**src/rtl/seg_scan_display.sv**
```systemverilog
// seg_scan_display
//   Binary-to-BCD seven-segment driver for a common-anode multi-digit display.
//   A loaded value is converted by a sequential double-dabble engine (one bit
//   per clock). The result is then time-multiplexed onto the digits, with
//   optional leading-zero blanking, per-digit decimal points and an
//   overflow indication.
//
// Parameters
//   NUM_DIGITS : digits scanned (1..8)
//   VAL_W      : width of the binary input value
//   DIV_CNT    : clk cycles each digit stays lit (>= 2)
//
// Ports
//   clk      : system clock
//   rst_n    : asynchronous active-low reset
//   value    : unsigned binary value, captured on load
//   load     : one-cycle strobe, ignored while busy
//   blank_lz : 1 = blank leading zeros (digit 0 is never blanked)
//   dp_mask  : bit i lights the decimal point of digit i (sampled live)
//   busy     : conversion in progress
//   ovf      : last loaded value did not fit in NUM_DIGITS decimal digits
//   an       : anode enables, active low, one-hot-low
//   seg      : segments {g,f,e,d,c,b,a}, active low
//   dp       : decimal point, active low
module seg_scan_display #(
    parameter int NUM_DIGITS = 4,
    parameter int VAL_W      = 14,
    parameter int DIV_CNT    = 26244
) (
    input  logic                  clk,
    input  logic                  rst_n,
    input  logic [VAL_W-1:0]      value,
    input  logic                  load,
    input  logic                  blank_lz,
    input  logic [NUM_DIGITS-1:0] dp_mask,
    output logic                  busy,
    output logic                  ovf,
    output logic [NUM_DIGITS-1:0] an,
    output logic [6:0]            seg,
    output logic                  dp
);

    localparam int BCD_W  = 4 * NUM_DIGITS;
    localparam int SCR_W  = BCD_W + 4;
    localparam int IDX_W  = (NUM_DIGITS > 1) ? $clog2(NUM_DIGITS) : 1;
    localparam int DIV_W  = $clog2(DIV_CNT);
    localparam int ITER_W = $clog2(VAL_W + 1);

    typedef enum logic {
        IDLE,
        CONV
    } state_t;

    state_t state_q, state_d;

    logic [VAL_W-1:0]  bin_q;
    logic [SCR_W-1:0]  scr_q;
    logic [SCR_W-1:0]  scr_adj;
    logic [SCR_W-1:0]  scr_next;
    logic              sticky_q;
    logic              sticky_next;
    logic [ITER_W-1:0] iter_q;
    logic [BCD_W-1:0]  disp_q;
    logic              start;
    logic              last_iter;

    // ---------------------------------------------------------------
    // Conversion FSM
    // ---------------------------------------------------------------
    always_ff @(posedge clk or negedge rst_n) begin
        if (!rst_n) begin
            state_q <= IDLE;
        end else begin
            state_q <= state_d;
        end
    end

    always_comb begin
        state_d   = state_q;
        start     = 1'b0;
        last_iter = 1'b0;
        unique case (state_q)
            IDLE: begin
                if (load) begin
                    state_d = CONV;
                    start   = 1'b1;
                end
            end
            CONV: begin
                if (iter_q == ITER_W'(1)) begin
                    state_d   = IDLE;
                    last_iter = 1'b1;
                end
            end
            default: state_d = IDLE;
        endcase
    end

    assign busy = (state_q == CONV);

    // ---------------------------------------------------------------
    // Double-dabble step: add 3 to every nibble >= 5, then shift in the
    // next binary bit. The scratch carries one nibble beyond the display;
    // any bit pushed out of that extra nibble is caught by a sticky flag,
    // so overflow is detected even when the value exceeds the extra
    // nibble's decade as well.
    // ---------------------------------------------------------------
    always_comb begin
        scr_adj = scr_q;
        for (int unsigned n = 0; n < NUM_DIGITS + 1; n++) begin
            if (scr_q[4*n +: 4] >= 4'd5) begin
                scr_adj[4*n +: 4] = scr_q[4*n +: 4] + 4'd3;
            end
        end
        scr_next    = {scr_adj[SCR_W-2:0], bin_q[VAL_W-1]};
        sticky_next = sticky_q | scr_adj[SCR_W-1];
    end

    always_ff @(posedge clk or negedge rst_n) begin
        if (!rst_n) begin
            bin_q    <= '0;
            scr_q    <= '0;
            sticky_q <= 1'b0;
            iter_q   <= '0;
            disp_q   <= '0;
            ovf      <= 1'b0;
        end else if (start) begin
            bin_q    <= value;
            scr_q    <= '0;
            sticky_q <= 1'b0;
            iter_q   <= ITER_W'(VAL_W);
        end else if (state_q == CONV) begin
            bin_q    <= bin_q << 1;
            scr_q    <= scr_next;
            sticky_q <= sticky_next;
            iter_q   <= iter_q - ITER_W'(1);
            // Display only changes once the full result is ready.
            if (last_iter) begin
                disp_q <= scr_next[BCD_W-1:0];
                ovf    <= sticky_next | (scr_next[SCR_W-1 -: 4] != 4'd0);
            end
        end
    end

    // ---------------------------------------------------------------
    // Scan divider and digit index
    // ---------------------------------------------------------------
    logic [DIV_W-1:0]      div_q;
    logic [IDX_W-1:0]      idx_q;
    logic [IDX_W-1:0]      idx_next;
    logic                  wrap;
    logic [NUM_DIGITS-1:0] blank;
    logic                  zero_run;
    logic [3:0]            cur_digit;
    logic [6:0]            seg_next;
    logic                  dp_next;

    assign wrap     = (div_q == DIV_W'(DIV_CNT - 1));
    assign idx_next = (idx_q == IDX_W'(NUM_DIGITS - 1)) ? '0 : idx_q + IDX_W'(1);

    function automatic logic [6:0] dec7(input logic [3:0] d);
        logic [6:0] s;
        unique case (d)
            4'd0:    s = 7'h40;
            4'd1:    s = 7'h79;
            4'd2:    s = 7'h24;
            4'd3:    s = 7'h30;
            4'd4:    s = 7'h19;
            4'd5:    s = 7'h12;
            4'd6:    s = 7'h02;
            4'd7:    s = 7'h78;
            4'd8:    s = 7'h00;
            4'd9:    s = 7'h10;
            default: s = 7'h7F;
        endcase
        return s;
    endfunction

    // Walk from the most significant digit down; a digit is blankable
    // while it and everything above it is zero. Digit 0 always shows.
    always_comb begin
        blank    = '0;
        zero_run = 1'b1;
        for (int unsigned k = 0; k < NUM_DIGITS; k++) begin
            zero_run = zero_run & (disp_q[4*(NUM_DIGITS-1-k) +: 4] == 4'd0);
            blank[NUM_DIGITS-1-k] = zero_run & blank_lz & (k != NUM_DIGITS - 1);
        end
    end

    always_comb begin
        cur_digit = disp_q[{idx_next, 2'b00} +: 4];
        seg_next  = dec7(cur_digit);
        dp_next   = ~dp_mask[idx_next];
        if (ovf) begin
            seg_next = 7'h3F;
            dp_next  = 1'b1;
        end else if (blank[idx_next]) begin
            seg_next = 7'h7F;
        end
    end

    always_ff @(posedge clk or negedge rst_n) begin
        if (!rst_n) begin
            div_q <= '0;
            idx_q <= '0;
            an    <= '1;
            seg   <= 7'h7F;
            dp    <= 1'b1;
        end else if (wrap) begin
            div_q <= '0;
            idx_q <= idx_next;
            an    <= ~(NUM_DIGITS'(1) << idx_next);
            seg   <= seg_next;
            dp    <= dp_next;
        end else begin
            div_q <= div_q + DIV_W'(1);
        end
    end

endmodule

```
**config.mk**
```make
export PLATFORM = ihp-sg13g2
export DESIGN_NAME = seg_scan_display
export DESIGN_NICKNAME = d
export VERILOG_FILES = /design/src/rtl/seg_scan_display.sv
export SDC_FILE = /design/constraint.sdc
export NUM_CORES = 1
export LEC_CHECK = 0
export BUFFER_PORTS_ARGS = -buffer_cell sg13g2_buf_2
export CAP_MARGIN = 30
export CORE_ASPECT_RATIO = 0.6
export CORE_MARGIN = 18
export CORE_UTILIZATION = 60
export CTS_CLUSTER_SIZE = 6
export DETAILED_ROUTE_END_ITERATION = 8
export PLACE_DENSITY = 0.79
export SLEW_MARGIN = 0
export SYNTH_ARGS = -nofsm -noshare
export SYNTH_HDL_FRONTEND = slang
export SYNTH_SLANG_ARGS = --single-unit
```
**constraint.sdc**
```tcl
create_clock -name clk -period 3.4 [get_ports clk]
set_clock_uncertainty 0.05 [all_clocks]
set_input_delay 1.02 -clock clk [delete_from_list [all_inputs] [get_ports clk]]
set_output_delay 1.02 -clock clk [all_outputs]
set_load 0.01 [all_outputs]
```
==> reports/qor.csv <==
stage;metric;value;unit
die;io_pins;36;
global_route;grt_pass1_vias;3388;
die;taps;0;
power;swShare;24.1;%
die;rows;23;
sta;final_max_slew_viol_count;0;
place;pre_cts_ws;1.30;ns
die;coreArea;12800;um2
synthesis;synth_area_leader_cell;dfrbpq_1;
sta;period_needed;1.94;ns
worst_setup_path;worst-endpoint-arrival;0.87;ns
synthesis;syn-mean-instance-area;16.9;um2
finish;regArea;4210;um2
clock_network;cts_setup_buffers;0;
power;p_switching;0.883;mW
synthesis;ys_top_cells_by_area;dfrbpq_1 54%, o21ai_1 6.5%, nand2_1 4.5%, mux2_1 3.5%, a22oi_1 3.3%;
worst_setup_path;critPathSlowestCell;dfrbpq_1;
sta;setup-tns-final;0;ns
die;die_w;184;um
power;p_leak;310;nW
synthesis;yosysSeqAreaShare;53.5;%
global_route;grt_pass1_wl;20.8;mm
power;combinationalPowerShare;19.4;%
power;total_power;3.67;mW
synthesis;synth_top_cells_by_count;86 x dfrbpq_1, 56 x o21ai_1, 49 x nand2_1;
clock_network;ctsHoldBuffers;0;
worst_setup_path;cp-start-kind;flip-flop;
synthesis;ys_seq_elements;86;
sta;worst_pin_slew;0.486;ns
power;power_density;410;nW/um2
worst_setup_path;crit_required;2.33;ns
sta;setup_viol;0;
global_route;antenna_found_initial;0;
power;clockPowerShare;28.0;%
route;routedWlPerCell;23.7;um
clock_network;cts_sinks;86;
finish;final_area;8950;um2
finish;utilization;69.8;%
worst_setup_path;crit_path_max_fanout;8;
power;p_seq_share;52.6;%
die;initial_core_util;61.5;%
route;dr.pass1.iters;4;
worst_hold_path;hold_class;reg2reg;
place;dp.cells;502;
synthesis;ys_warn_count;1;
finish;nFillCells;557;
clock_network;cts_tree;done;
worst_setup_path;path_cells;buf_1 > buf_2;
sta;rsz0062_at_grt;false;
finish;num_antenna_cells;0;
route;drt-total-wl;12.5;mm
global_route;grt_overflow;0;
die;die_area;22900;um2
synthesis;synth_top_area_share;53.5;%
job;timing.max_cap.violations;0;
sta;timing.final.crit_share;57.0;%
finish;drive_above_1_share;10.2;%
place;port_buffers;35;
run_status;violations;max-fanout violations;
route;avgViaCountPerCell;6.36;
place;globalplace.congestion;0.453;
synthesis;yosysMostFrequentCell;dfrbpq_1;
worst_setup_path;critical_path_buf_inv_count;2;
sta;max_freq;0.516;GHz
run_status;status;finished with violations;
synthesis;ys_types;29;
sta;holdWs;0.231;ns
place;dpl_cell_area;8140;um2
sta;relSlewSlack;80.6;%
route;drt.antenna.violating_nets;0;
finish;areaGrowthSynthToFinish;13.6;%
global_route;grt_max_degree;17;
die;die_h;125;um
clock_network;cts_buffers;17;
route;vias;3364;
global_route;grtUsageTotal;7.71;%
finish;nNetsFinal;543;
synthesis;ys.flop_type;dfrbpq_1;
finish;multi_input_area;3080;um2
sta;setup_ws;1.46;ns
route;route.detailed.drc;0;
route;dr.first_iter.drc_count;175;
clock_network;clkLatencyLatePin;0.29;ns
finish;fin_cells;529;
synthesis;synth.net_count;488;
synthesis;netlist_area;7870;um2
clock_network;path_clk_slew;0.03;ns
power;internal_power;2.78;mW
clock_network;cts-root-buf;buf_8;
clock_network;cts_max_level;4;
worst_setup_path;crit_family;buffers and inverters;
worst_setup_path;worstSetupPathType;reg2out;
place;dp_hpwl;9.12;mm
worst_setup_path;cpPeakStageDelay;0.26;ns
synthesis;syn_inst;466;
sta;drv_fanout;1;
worst_setup_path;end_kind;primary output;
sta;final-hold-violation-count;0;
clock_network;cts_resized;0;
clock_network;cts.path.max_buffers;2;
power;ir_drop;5060;uV
==> area by class of cell <==
type | count | area share [%]
Sequential cell | 86 | 47.1
Multi-Input combinational cell | 296 | 34.4
Timing Repair Buffer | 74 | 6.71
Clock buffer | 17 | 8.37
Clock inverter | 10 | 0.608
Inverter | 46 | 2.80
==> cell families after synthesis <==
| family | share of synthesized area (%) |
|---|---|
| flip-flops | 53.5 |
| buffers and inverters | 7.37 |
| AND/OR/NAND/NOR | 15.8 |
| XOR/XNOR | 4.06 |
| AO/OA/AOI/OAI | 13.4 |
| multiplexers | 5.88 |
==> flip-flops by register name, indices dropped and copies added, names as in the netlist <==
register,cells
an,4
idx_q,2
disp_q,16
seg,7
div_q,15
busy,1
iter_q,4
bin_q,14
dp,1
scr_q,20
ovf,1
sticky_q,1
==> final timing paths <==
path | from | to | slack (ns) | depth (start not counted)
setup / recovery | busy | busy | 1.46 | 2
hold / removal | bin_q[1] | bin_q[2] | 0.23 | 2
setup reg to reg | idx_q[0] | seg[3] | 1.69 | 6
hold reg to reg | bin_q[1] | bin_q[2] | 0.23 | 2
max in group asynchronous | rst_n | scr_q[19] | 1.73 | 4
min in group asynchronous | rst_n | an[3] | 0.89 | 1
==> cells in the final DEF, fill, tap and decap left out <==
master,count
dfrbpq_1,86
inv_1,56
o21ai_1,56
nand2_1,49
buf_1,39
buf_2,35
a21oi_1,27
a22oi_1,24
nor2_1,23
xnor2_1,17
nand2b_1,16
buf_16,16
mux2_1,15
nor2b_1,15
and2_1,10
nand3_1,9
nor4_1,5
xor2_1,5
mux4_1,5
nand3b_1,4
nand4_1,3
nor3_1,3
nor4_2,2
or2_1,2
or4_1,2
a21o_1,2
and3_1,1
a221oi_1,1
buf_8,1
==> metal layers <==
| metal | GRT usage (%) | routed length [um] |
|---|---|---|
| Metal2 | 18.9 | 6330 |
| Metal5 | 0 | 0 |
| Metal3 | 12.7 | 5850 |
| Metal4 | 0 | 341 |
==> tightest hold or removal path, cell delays in order (launching register included) <==
cell and delay (ns):
dfrbpq_1 0.17, nand2_1 0.04, o21ai_1 0.04
==> power groups by stage <==
stage | Combinational (mW) | Clock [mW] | Sequential, mW
floorplan | 0.627 | 0 | 1.83
global placement | 0.663 | 0 | 1.93
detailed placement | 0.692 | 0 | 1.94
CTS | 0.707 | 1.04 | 1.93
global route | 0.801 | 1.08 | 1.96
finish | 0.712 | 1.03 | 1.93
(Power assumes the default switching activity.)
